### src/rtl/instr_fetch_align_pkg.sv
// Shared types for the instruction fetch/align path: fetch FSM states,
// word tags and the compressed-instruction test.
package instr_fetch_align_pkg;

    typedef enum logic [1:0] {
        FSIDLE = 2'd0,
        FSREQ  = 2'd1,
        FSWAIT = 2'd2
    } fetch_state_e;

    typedef logic [29:0] word_tag_t;

    function automatic logic is_compressed(input logic [15:0] half);
        return half[1:0] != 2'b11;
    endfunction

endpackage

### src/rtl/instr_fetch_align_word_buffer.sv
// Two-entry tagged word buffer: lookup of the PC word (W) and the next word (N),
// victim choice (invalid slot, then a slot holding neither W nor N) and write port.
module fetch_word_buffer
    import instr_fetch_align_pkg::*;
(
    input  logic        i_clk,
    input  logic        i_rst,
    input  word_tag_t   i_tag_w,
    input  word_tag_t   i_tag_n,
    input  logic        i_wr_en,
    input  word_tag_t   i_wr_tag,
    input  logic [31:0] i_wr_data,
    output logic        o_hit_w,
    output logic        o_hit_n,
    output logic [31:0] o_data_w,
    output logic [15:0] o_half_n,
    output logic        o_victim_ok
);

    logic [1:0]  r_valid;
    word_tag_t   r_tag  [2];
    logic [31:0] r_data [2];

    logic [1:0] w_hw;
    logic [1:0] w_hn;
    logic [1:0] w_stale;
    logic       w_victim_sel;

    always_comb begin
        for (int i = 0; i < 2; i++) begin
            w_hw[i]    = r_valid[i] && (r_tag[i] == i_tag_w);
            w_hn[i]    = r_valid[i] && (r_tag[i] == i_tag_n);
            w_stale[i] = r_valid[i] && !w_hw[i] && !w_hn[i];
        end
    end

    assign o_hit_w  = |w_hw;
    assign o_hit_n  = |w_hn;
    assign o_data_w = w_hw[0] ? r_data[0] : r_data[1];
    assign o_half_n = w_hn[0] ? r_data[0][15:0] : r_data[1][15:0];

    // Free slot wins over a stale one; with both slots live the write is dropped.
    assign o_victim_ok  = |(~r_valid | w_stale);
    assign w_victim_sel = !r_valid[0] ? 1'b0 :
                          !r_valid[1] ? 1'b1 :
                          w_stale[0]  ? 1'b0 : 1'b1;

    always_ff @(posedge i_clk) begin
        if (i_rst) begin
            r_valid <= 2'b00;
        end else if (i_wr_en && o_victim_ok) begin
            r_valid[w_victim_sel] <= 1'b1;
            r_tag[w_victim_sel]   <= i_wr_tag;
            r_data[w_victim_sel]  <= i_wr_data;
        end
    end

endmodule

### src/rtl/instr_fetch_align.sv
// Fetches words into a 2-entry buffer and extracts the (possibly straddling)
// instruction at the halfword-aligned PC, flagging 16-bit forms.
//   state  | meaning
//   FSIDLE | no request in flight; picks the next needed word
//   FSREQ  | MemReq held with MemAddr until MemReady
//   FSWAIT | request accepted, waiting for MemRValid
module instr_fetch_align
    import instr_fetch_align_pkg::*;
#(
    parameter bit PREFETCH = 1'b1
) (
    input  logic        i_clk,
    input  logic        i_rst,
    input  logic [31:0] i_pc_addr,
    output logic        o_mem_req,
    output logic [31:0] o_mem_addr,
    input  logic        i_mem_ready,
    input  logic        i_mem_rvalid,
    input  logic [31:0] i_mem_rdata,
    output logic        o_instr_valid,
    output logic [31:0] o_instr_data,
    output logic        o_compressed,
    output logic        o_fetch_fault
);

    fetch_state_e r_state;
    word_tag_t    r_req_addr;
    logic         r_mem_req;
    logic [31:0]  r_mem_addr;

    word_tag_t   w_tag_w;
    word_tag_t   w_tag_n;
    logic        w_hit_w;
    logic        w_hit_n;
    logic [31:0] w_data_w;
    logic [15:0] w_half_n;
    logic        w_victim_ok;
    logic [15:0] w_half;
    logic        w_comp;
    logic        w_fault;
    logic        w_need_w;
    logic        w_need_n_str;
    logic        w_need_n_pf;
    logic        w_need;
    word_tag_t   w_need_tag;
    logic        w_wr_en;
    logic        w_valid;
    logic [31:0] w_instr;
    logic        w_comp_out;

    assign w_tag_w = i_pc_addr[31:2];
    assign w_tag_n = w_tag_w + 30'd1;
    assign w_fault = i_pc_addr[0];
    assign w_half  = i_pc_addr[1] ? w_data_w[31:16] : w_data_w[15:0];
    assign w_comp  = is_compressed(w_half);

    // Tag check uses the current PC, so a PC move on the response edge decides the drop.
    assign w_wr_en = (r_state == FSWAIT) && i_mem_rvalid &&
                     ((r_req_addr == w_tag_w) || (r_req_addr == w_tag_n));

    fetch_word_buffer u_buf (
        .i_clk       (i_clk),
        .i_rst       (i_rst),
        .i_tag_w     (w_tag_w),
        .i_tag_n     (w_tag_n),
        .i_wr_en     (w_wr_en),
        .i_wr_tag    (r_req_addr),
        .i_wr_data   (i_mem_rdata),
        .o_hit_w     (w_hit_w),
        .o_hit_n     (w_hit_n),
        .o_data_w    (w_data_w),
        .o_half_n    (w_half_n),
        .o_victim_ok (w_victim_ok)
    );

    assign w_need_w     = !w_hit_w;
    assign w_need_n_str = w_hit_w && i_pc_addr[1] && !w_comp && !w_hit_n;
    assign w_need_n_pf  = PREFETCH && !w_hit_n && w_victim_ok;
    assign w_need       = !w_fault && (w_need_w || w_need_n_str || w_need_n_pf);
    assign w_need_tag   = w_need_w ? w_tag_w : w_tag_n;

    always_comb begin
        w_valid    = 1'b0;
        w_instr    = 32'h0;
        w_comp_out = 1'b0;
        if (!w_fault && w_hit_w) begin
            if (w_comp) begin
                w_valid    = 1'b1;
                w_instr    = {16'h0, w_half};
                w_comp_out = 1'b1;
            end else if (!i_pc_addr[1]) begin
                w_valid = 1'b1;
                w_instr = w_data_w;
            end else if (w_hit_n) begin
                w_valid = 1'b1;
                w_instr = {w_half_n, w_data_w[31:16]};
            end
        end
    end

    always_ff @(posedge i_clk) begin
        if (i_rst) begin
            r_state    <= FSIDLE;
            r_req_addr <= '0;
            r_mem_req  <= 1'b0;
            r_mem_addr <= 32'h0;
        end else begin
            case (r_state)
                FSIDLE: begin
                    if (w_need) begin
                        r_req_addr <= w_need_tag;
                        r_mem_addr <= {w_need_tag, 2'b00};
                        r_mem_req  <= 1'b1;
                        r_state    <= FSREQ;
                    end
                end
                FSREQ: begin
                    if (i_mem_ready) begin
                        r_mem_req <= 1'b0;
                        r_state   <= FSWAIT;
                    end
                end
                FSWAIT: begin
                    if (i_mem_rvalid) r_state <= FSIDLE;
                end
                default: begin
                    r_mem_req <= 1'b0;
                    r_state   <= FSIDLE;
                end
            endcase
        end
    end

    assign o_mem_req     = r_mem_req;
    assign o_mem_addr    = r_mem_addr;
    assign o_instr_valid = w_valid;
    assign o_instr_data  = w_instr;
    assign o_compressed  = w_comp_out;
    assign o_fetch_fault = w_fault;

endmodule

### config.mk
export PLATFORM = asap7
export DESIGN_NAME = instr_fetch_align
export DESIGN_NICKNAME = d
export VERILOG_FILES = /design/src/rtl/instr_fetch_align_pkg.sv /design/src/rtl/instr_fetch_align_word_buffer.sv /design/src/rtl/instr_fetch_align.sv
export SDC_FILE = /design/constraint.sdc
export NUM_CORES = 1
export LEC_CHECK = 0
export BUFFER_PORTS_ARGS = -buffer_cell BUFx2_ASAP7_75t_R
export CORE_UTILIZATION = 60
export CORNER = BC
export DETAILED_ROUTE_END_ITERATION = 10
export GPL_ROUTABILITY_DRIVEN = 0
export PLACE_DENSITY = 0.86
export SYNTH_ARGS = -nofsm -noshare
export SYNTH_HDL_FRONTEND = slang
export SYNTH_SLANG_ARGS = --single-unit
### constraint.sdc
# times in ps, capacitances in fF
create_clock -name i_clk -period 420 [get_ports i_clk]
set_input_delay 42 -clock i_clk [delete_from_list [all_inputs] [get_ports i_clk]]
set_output_delay 42 -clock i_clk [all_outputs]
set_load 1 [all_outputs]
==> impl_metrics.env, run 1 <==
export IMPL_multi_input_area_um2=132.3
export IMPL_fin_nets=1831
export IMPL_rrSetupSlack_ps=45
export IMPL_dieWidth_um=19.91
export IMPL_setup_violations=11
export IMPL_synth_commonest_cells="244 x NAND2x1, 159 x DFFHQNx1, 149 x OA21x2"
export IMPL_track_usage_pct=16.35
export IMPL_relSlewSlack_pct=45.02
export IMPL_regArea_um2=46.55
export IMPL_syn_inst=1559
export IMPL_rsz0062_at_grt="yes"
export IMPL_htreeDepth=4
export IMPL_finalCritPeriodShare_pct=100.8
export IMPL_cts_made_buffers=17
export IMPL_regToRegEndpoint="u_buf.r_data[0][24]"
export IMPL_clk_latency_ps=69
export IMPL_path_class="flip-flop to output pin"
export IMPL_clkPwrFrac_pct=37.3
export IMPL_netlist_area_um2=192.6
export IMPL_cts_tree="built"
export IMPL_startpoint_type="flip-flop"
export IMPL_ant_nets=0
export IMPL_cts_sinks=159
export IMPL_cp_end_kind="output pin"
export IMPL_area_growth_pct=13.56
export IMPL_yosys_most_used_dff="DFFHQNx1"
export IMPL_portBuffers=133
export IMPL_wl_um=5475
export IMPL_hp_class="input port to flip-flop"
export IMPL_cell_internal_pwr_w=0.001030
export IMPL_max_freq_ghz=2.363
export IMPL_drc_errors=0
export IMPL_grt_pass1_vias=14350
export IMPL_root_buffer="BUFx4"
export IMPL_clk_pin_slew_worst_paths_ps=14
export IMPL_netlist_area_leader_share_pct=24.08
export IMPL_synth_most_common_cell="NAND2x1"
export IMPL_fill_cells=1506
export IMPL_place_ws_ps=6.386
export IMPL_drv_slew=0
export IMPL_leakage_nw=163.1
export IMPL_required_ps=378
export IMPL_hold_violations=0
export IMPL_min_path_cells=3
export IMPL_crit_fanout=8
export IMPL_rows=66
export IMPL_worstPathArrival_ps=381
export IMPL_drv_cap=0
export IMPL_diodes=0
export IMPL_vias=16360
export IMPL_initial_utilization_pct=60.45
export IMPL_violations="negative setup slack"
export IMPL_power_density_nw_per_um2=6832
export IMPL_ys_warn_count=1
export IMPL_synth_seq_cells=159
export IMPL_outcome="complete, but fails checks"
export IMPL_overflow=0
export IMPL_core_area_um2=318.5
export IMPL_clock_path_buffers=2
export IMPL_via_per_inst=8.577
export IMPL_tightest_slew_ps=175.9
export IMPL_timing_rr_start="r_req_addr[12]"
export IMPL_first_pass_iters=4
export IMPL_drt_iter0_markers=408
export IMPL_fin_ws_ps=-3.249
export IMPL_seq_area_frac_synth_pct=24.08
export IMPL_dp_hpwl_um=4167
export IMPL_reg2reg_depth=11
export IMPL_ios=136
export IMPL_hold_path_end="u_buf.r_data[1][10]"
export IMPL_routedWlPerCell_um=2.869
export IMPL_tns_ps=-25.32
export IMPL_peakVddDrop_uv=4400
export IMPL_async_reset_ff_share_pct=0
export IMPL_min_delay_start="i_mem_rdata[10]"
export IMPL_fin_skew_ps=6.809
export IMPL_switching_power_w=0.0004643
export IMPL_power_frac_comb_pct=22.8
export IMPL_die_y_um=19.91
export IMPL_die_area_um2=396.6
export IMPL_syn_avg_cell_area_um2=0.1235
export IMPL_p_seq_share_pct=40.0
export IMPL_yosysTopAreaCell="DFFHQNx1"
export IMPL_grt_max_degree=48
export IMPL_p_sw_share_pct=31.08
export IMPL_layout_drive_gt1_share_pct=49.44
export IMPL_synth_area_top_cells="DFFHQNx1 24%, XNOR2x2 12%, NAND2x1 11%, OA21x2 7.9%, AND2x2 4.1%"
export IMPL_ys_types=45
export IMPL_period_minus_slack_ps=423.2
export IMPL_grt_first_pass_wirelength_um=7914
[power by group through the flow]
stage	combinational, W	clock [W]	sequential [W]
after global routing	0.000345	0.000576	0.000597
after CTS	0.000328	0.000558	0.000597
after detailed placement	0.000318	0	0.000617
after floorplan	0.000250	0	0.000615
final	0.000340	0.000557	0.000597
after global placement	0.000316	0	0.000617
[area by class of cell]
class | count | share of cell area (%)
Multi-Input combinational cell | 1192 | 60.50
Sequential cell | 159 | 21.29
Timing Repair Buffer | 297 | 11.53
Inverter | 94 | 1.880
Tap cell | 132 | 1.760
Clock buffer | 19 | 1.700
Clock inverter | 13 | 1.294
Tie cell | 2 | 0.04001
[worst max-delay path by stage]
| stage | from | end | slack [ps] | cells after the start |
|---|---|---|---|---|
| floorplan | i_pc_addr[2] | o_instr_data[20] | 26 | 14 |
| global placement | i_pc_addr[3] | u_buf.r_tag[0][2] | 10 | 13 |
| detailed placement | i_pc_addr[3] | u_buf.r_data[0][28] | 6 | 13 |
| CTS | u_buf.r_tag[0][5] | o_instr_data[8] | -0.6 | 11 |
| global route | u_buf.r_tag[0][2] | o_instr_data[23] | -11 | 11 |
| finish | u_buf.r_tag[0][10] | o_instr_data[29] | -3 | 11 |
[worst max-delay path: stages, from the launching register on]
cell,delay (ps)
DFFHQNx1,51
XNOR2x2,33
OR3x1,22
OR4x1,35
OR3x1,32
NAND2x1,19
AND3x1,24
OAI21x1,16
OR3x1,31
BUFx6f,20
AOI21x1,12
BUFx3,14
[cells by family after synthesis]
| logic type | synth area share (%) |
|---|---|
| xor gates and xnor gates | 15.58 |
| and+or+nand+nor | 32.82 |
| DFF | 24.08 |
| buffers and inverters | 7.519 |
| other | 0.02272 |
| AOI/OAI and AO/OA | 19.98 |
[layout by cell type, fill, tap and decap left out, types with 6 or more instances in the layout]
| cell type | n |
|---|---|
| NAND2x1 | 244 |
| BUFx2 | 152 |
| OA21x2 | 149 |
| XNOR2x2 | 146 |
| DFFHQNx1 | 146 |
| BUFx3 | 119 |
| INVx1 | 94 |
| AND2x2 | 90 |
| AND3x1 | 63 |
| AND4x1 | 58 |
| OA211x2 | 58 |
| AOI21x1 | 45 |
| NOR2x1 | 43 |
| OR4x1 | 42 |
| XOR2x2 | 41 |
| OR3x1 | 31 |
| AO21x1 | 29 |
| OR5x1 | 26 |
| BUFx6f | 24 |
| OR2x2 | 20 |
| AND5x1 | 18 |
| BUFx10 | 16 |
| NAND3x1 | 14 |
| OAI21x1 | 14 |
| DFFHQNx2 | 13 |
| AOI211x1 | 6 |
[routing by layer]
metal  GRT usage, %  share of wire, %  wire, um  vias up
M1                -                 -         -     5812
M2            35.26                30      1657     8513
M3            32.16                47      2550     1711
M4            7.197                18       968      308
M5            5.271               5.2       284       20
M6                0              0.26        14        0
M7                0                 0         0        -
[per-stage QoR]
step	instances	area (um^2)	hold slack, ps	power [W]	util (%)
finish	1908	218.7	4.004	0.001494	68.65
CTS	1878	215.4	0.04240	0.001484	67.61
detailed placement	1792	204.2	42.50	0.0009348	64.11
floorplan	1560	192.6	36.80	0.0008649	-
global route	1908	218.7	0.1938	0.001519	68.65
global placement	1792	204.2	42.09	0.0009324	64.11
[state kept, by name, indices dropped and copies added (netlist names)]
name           cells
o_mem_req          1
u_buf.r_tag       60
r_state            2
u_buf.r_valid      2
u_buf.r_data      64
r_req_addr        30
[repair_timing]
action,CTS,global route
pin swaps,9,26
setup endpoints to repair,32,32
gates resized for setup,21,42
hold endpoints to repair,67,20
gates cloned,2,2
setup buffers,15,16
hold buffers,37,12
(Power assumes the default switching activity.)
==> inputs of run 2 (changes only) <==
--- a/config.mk
+++ b/config.mk
@@ -8,6 +8,7 @@
 export BUFFER_PORTS_ARGS = -buffer_cell BUFx2_ASAP7_75t_R
 export CORE_UTILIZATION = 60
 export CORNER = BC
+export CTS_BUF_LIST = BUFx8_ASAP7_75t_R
 export DETAILED_ROUTE_END_ITERATION = 10
 export GPL_ROUTABILITY_DRIVEN = 0
 export PLACE_DENSITY = 0.86
==> impl_metrics.env, run 2 (synthesized netlist as in run 1, its figures left out) <==
export IMPL_clk_latency_ps=55
export IMPL_cp_slowest_cell="AND3x1"
export IMPL_stdcell_count=1847
export IMPL_core_area_um2=318.5
export IMPL_clock_path_buffers=2
export IMPL_cts_tree="built"
export IMPL_initial_utilization_pct=60.45
export IMPL_portBuffers=133
export IMPL_htreeDepth=4
export IMPL_fill_cells=1595
export IMPL_crit_chain="BUFx2 -> BUFx3 -> AND3x1 -> AND2x4 -> AND3x1 -> XNOR2x2 -> AND4x1 -> AND5x1 -> NAND3x1 -> BUFx6f -> AND2x2 -> OR3x1 -> AOI21x1 -> BUFx2"
export IMPL_drt_iter0_markers=391
export IMPL_peakVddDrop_uv=2989
export IMPL_drv_cap=0
export IMPL_drv_slew=0
export IMPL_layout_drive_gt1_share_pct=47.46
export IMPL_tightest_slew_ps=173.0
export IMPL_fin_nets=1770
export IMPL_cp_end_kind="output pin"
export IMPL_tns_ps=0
export IMPL_relSlewSlack_pct=45.92
export IMPL_power_density_nw_per_um2=6678
export IMPL_overflow=0
export IMPL_mostFrequentLayoutCell="NAND2x1"
export IMPL_first_pass_iters=4
export IMPL_routedWlPerCell_um=2.901
export IMPL_worstPathArrival_ps=371
export IMPL_grt_max_degree=48
export IMPL_diodes=0
export IMPL_crit_start="i_pc_addr[3]"
export IMPL_via_per_inst=8.705
export IMPL_startpoint_type="input port"
export IMPL_grt_first_pass_wirelength_um=7784
export IMPL_die_y_um=19.91
export IMPL_finalCritPeriodShare_pct=98.36
export IMPL_cts_sinks=159
export IMPL_crit_fanout=16
export IMPL_setup_violations=0
export IMPL_min_delay_start="i_mem_rdata[12]"
export IMPL_die_area_um2=396.6
export IMPL_path_delay_family="simple AND/OR/NAND/NOR gates"
export IMPL_path_buf_inv=4
export IMPL_rsz0062_at_grt="no"
export IMPL_rows=66
export IMPL_drc_errors=0
export IMPL_outcome="complete, no violations"
export IMPL_vias=16080
export IMPL_area_growth_pct=10.42
export IMPL_hold_violations=0
export IMPL_slowest_delay_ps=42
export IMPL_max_freq_ghz=2.421
export IMPL_timing_rr_start="u_buf.r_tag[1][22]"
export IMPL_ant_nets=0
export IMPL_fin_skew_ps=7.979
export IMPL_required_ps=378
export IMPL_track_usage_pct=16.08
export IMPL_placed_cells_incl_taps=1792
export IMPL_dp_hpwl_um=4167
export IMPL_period_minus_slack_ps=413.1
export IMPL_grt_pass1_vias=14130
export IMPL_final_cell_mix="244 x NAND2x1, 149 x OA21x2, 148 x DFFHQNx1"
export IMPL_dieWidth_um=19.91
export IMPL_leakage_nw=157.0
export IMPL_ios=136
export IMPL_largest_reg_flops=64
export IMPL_wl_um=5359
export IMPL_regMostFlops="u_buf.r_data"
export IMPL_cts_made_buffers=17
export IMPL_hp_class="input port to flip-flop"
export IMPL_root_buffer="BUFx8"
export IMPL_clk_pin_slew_worst_paths_ps=18
export IMPL_path_class="input port to output pin"
export IMPL_top_regs="u_buf.r_data (64), u_buf.r_tag (60), r_req_addr (30)"
run 2: where the power goes:
part           internal [W]  switching (W)  leakage [nW]
clock              0.000226       0.000269          4.15
combinational      0.000161       0.000168           132
sequential         0.000582      0.0000142          21.2
total              0.000969       0.000451           157
run 2: per-stage QoR:
stage | instance area [um^2] | power (W) | setup WS [ps] | utilization (%) | hold slack, ps
after global routing | 212.6 | 0.001445 | 0.4584 | 66.75 | 0.05214
after global placement | 204.2 | 0.0009324 | 9.654 | 64.11 | 42.09
after floorplan | 192.6 | 0.0008649 | 25.85 | - | 36.80
after CTS | 210.7 | 0.001413 | 0.2623 | 66.16 | 0.8129
final | 212.6 | 0.001420 | 6.874 | 66.75 | 1.925
after detailed placement | 204.2 | 0.0009348 | 6.386 | 64.11 | 42.50
run 2: layer usage:
layer,vias up,global-route usage [%],routed length (um)
M7,-,0,0
M6,0,0.1461,15
M5,15,5.303,288
M4,276,6.967,940
M3,1663,31.16,2452
M2,8435,35.17,1660
M1,5690,-,-
run 2: timing repair:
item	4_1_cts	5_1_grt
resized for setup	7	17
setup buffers	3	10
hold endpoints to repair	2	12
hold buffers	1	6
setup endpoints to repair	14	32
pin swaps	1	13
gates cloned	0	3
run 2: area by class of cell:
class                   instances  area [um^2]  share of cell area [%]
clock inverters                14        2.887                   1.358
inverters                      94        4.112                   1.934
clock buffers                  18        3.149                   1.481
multi-input cells            1192        132.0                   62.10
flip-flops and latches        159        46.52                   21.88
tie cells                       2      0.08748                 0.04114
repair buffers                236        19.97                   9.395
well taps                     132        3.849                   1.810
run 2: path summary, 6_finish.rpt:
path / to / slack [ps] / cells past startpoint
setup / recovery: o_instr_data[28] / 7 / 14
hold / removal: u_buf.r_data[0][12] / 2 / 2
setup reg to reg: u_buf.r_tag[1][13] / 45 / 10
hold reg to reg: r_state[0] / 43 / 1
==> inputs of run 3 (changes only) <==
--- a/config.mk
+++ b/config.mk
@@ -6,6 +6,7 @@
 export NUM_CORES = 1
 export LEC_CHECK = 0
 export BUFFER_PORTS_ARGS = -buffer_cell BUFx2_ASAP7_75t_R
+export CORE_ASPECT_RATIO = 1.4
 export CORE_UTILIZATION = 60
 export CORNER = BC
 export CTS_BUF_LIST = BUFx8_ASAP7_75t_R
==> impl_metrics.env, run 3 (synthesized netlist as in run 1, its figures left out) <==
export IMPL_cts_sinks=159
export IMPL_fin_skew_ps=6.488
export IMPL_via_per_inst=8.330
export IMPL_path_buf_inv=4
export IMPL_top_regs="u_buf.r_data (64), u_buf.r_tag (60), r_req_addr (30)"
export IMPL_worstPathArrival_ps=373
export IMPL_path_delay_family="simple AND/OR/NAND/NOR gates"
export IMPL_drc_errors=0
export IMPL_power_density_nw_per_um2=6376
export IMPL_die_y_um=23.20
export IMPL_grt_first_pass_wirelength_um=7702
export IMPL_leakage_nw=158.4
export IMPL_regMostFlops="u_buf.r_data"
export IMPL_period_minus_slack_ps=415.4
export IMPL_place_area_um2=206.3
export IMPL_outcome="complete, no violations"
export IMPL_clk_latency_ps=53
export IMPL_cp_slowest_cell="AND4x2"
export IMPL_dieWidth_um=17.14
export IMPL_cp_end_kind="output pin"
export IMPL_wl_m2_um=1472
export IMPL_rows=78
export IMPL_mostFrequentLayoutCell="NAND2x1"
export IMPL_cts_made_buffers=17
export IMPL_final_cell_mix="244 x NAND2x1, 150 x DFFHQNx1, 149 x OA21x2"
export IMPL_stdcell_area_um2=211.5
export IMPL_ios=136
export IMPL_m3WireLength_um=2620
export IMPL_dp_hpwl_um=4300
export IMPL_startpoint_type="input port"
export IMPL_overflow=0
export IMPL_grt_pass1_vias=14160
export IMPL_track_usage_pct=15.63
export IMPL_drv_slew=0
export IMPL_initial_utilization_pct=60.69
export IMPL_htreeDepth=4
export IMPL_finalCritPeriodShare_pct=98.90
export IMPL_placed_cells_incl_taps=1819
export IMPL_slowest_delay_ps=42
export IMPL_holdWs_ps=6.892
export IMPL_hp_class="input port to flip-flop"
export IMPL_largest_reg_flops=64
export IMPL_max_freq_ghz=2.407
export IMPL_setup_violations=0
export IMPL_peakVddDrop_uv=3043
export IMPL_root_buffer="BUFx8"
export IMPL_first_pass_iters=4
export IMPL_routedWlPerCell_um=2.852
export IMPL_vias=15480
export IMPL_crit_chain="BUFx2 -> AND5x1 -> AND4x2 -> BUFx6f -> AND3x1 -> OA211x2 -> AND5x1 -> AND4x1 -> AND3x1 -> BUFx3 -> AND2x2 -> OR3x1 -> AOI21x1 -> BUFx2"
export IMPL_hold_violations=0
export IMPL_cts_tree="built"
export IMPL_diodes=0
export IMPL_die_area_um2=397.6
export IMPL_stdcell_count=1858
export IMPL_rsz0062_at_grt="yes"
export IMPL_grt_max_degree=49
export IMPL_core_area_um2=317.3
export IMPL_wl_m4_um=650
export IMPL_min_path_cells=2
export IMPL_drt_iter0_markers=388
export IMPL_drv_cap=0
export IMPL_wl_um=5299
export IMPL_crit_fanout=16
export IMPL_clock_path_buffers=2
export IMPL_portBuffers=133
export IMPL_ant_nets=0
export IMPL_path_class="input port to output pin"
export IMPL_clk_pin_slew_worst_paths_ps=14
export IMPL_tightest_slew_ps=155.6
export IMPL_layout_drive_gt1_share_pct=46.83
export IMPL_worstSetupPathDepth=14
export IMPL_area_growth_pct=9.843
export IMPL_reg2reg_depth=11
export IMPL_required_ps=378
export IMPL_relSlewSlack_pct=51.38
export IMPL_fin_nets=1760
run 3: power breakdown:
group | switching (W) | total, W | internal, W
clock network | 0.000217 | 0.000424 | 0.000207
registers | 0.0000145 | 0.000598 | 0.000583
logic | 0.000166 | 0.000327 | 0.000161
total | 0.000397 | 0.00135 | 0.000951
run 3: path summary, 6_finish.rpt:
| kind | start | to | slack (ps) |
|---|---|---|---|
| worst max-delay path | i_pc_addr[3] | o_instr_data[24] | 5 |
| worst min register to register | r_state[1] | r_state[0] | 43 |
| worst max register to register | r_req_addr[2] | u_buf.r_tag[0][20] | 38 |
| worst min-delay path | i_mem_rdata[5] | u_buf.r_data[1][5] | 7 |
run 3: final cells by class:
class                           instances  area, um^2
Inverter                               94       4.112
Fill cell                            1657       105.8
Tie cell                                2     0.08748
Clock inverter                         11      0.8602
Timing Repair Buffer                  228       20.43
Sequential cell                       159       46.50
Clock buffer                           18       3.149
Multi-Input combinational cell       1190       131.8
Tap cell                              156       4.549
run 3: repair_timing:
item	4_1_cts	5_1_grt
hold buffers	0	0
resized for setup	8	6
setup endpoints to repair	30	30
pin swaps	1	5
setup buffers	2	8
run 3: routing by layer:
metal / GRT usage (%) / share of wire, % / vias up
M1: - / - / 5664
M2: 28.34 / 28 / 8084
M3: 32.95 / 49 / 1352
M4: 4.708 / 12 / 369
M5: 10.59 / 10 / 8
M6: 0 / 0.19 / 0
M7: 0 / 0 / -
run 3: per-stage QoR:
step	setup WS, ps	total power, W	utilization (%)	TNS [ps]
floorplan	25.85	0.0008649	-	0
global placement	11.56	0.0009346	65.03	0
detailed placement	9.753	0.0009364	65.03	0
CTS	0.6679	0.001347	66.41	0
global route	-0.5282	0.001374	66.66	-0.5569
finish	4.606	0.001349	66.66	0
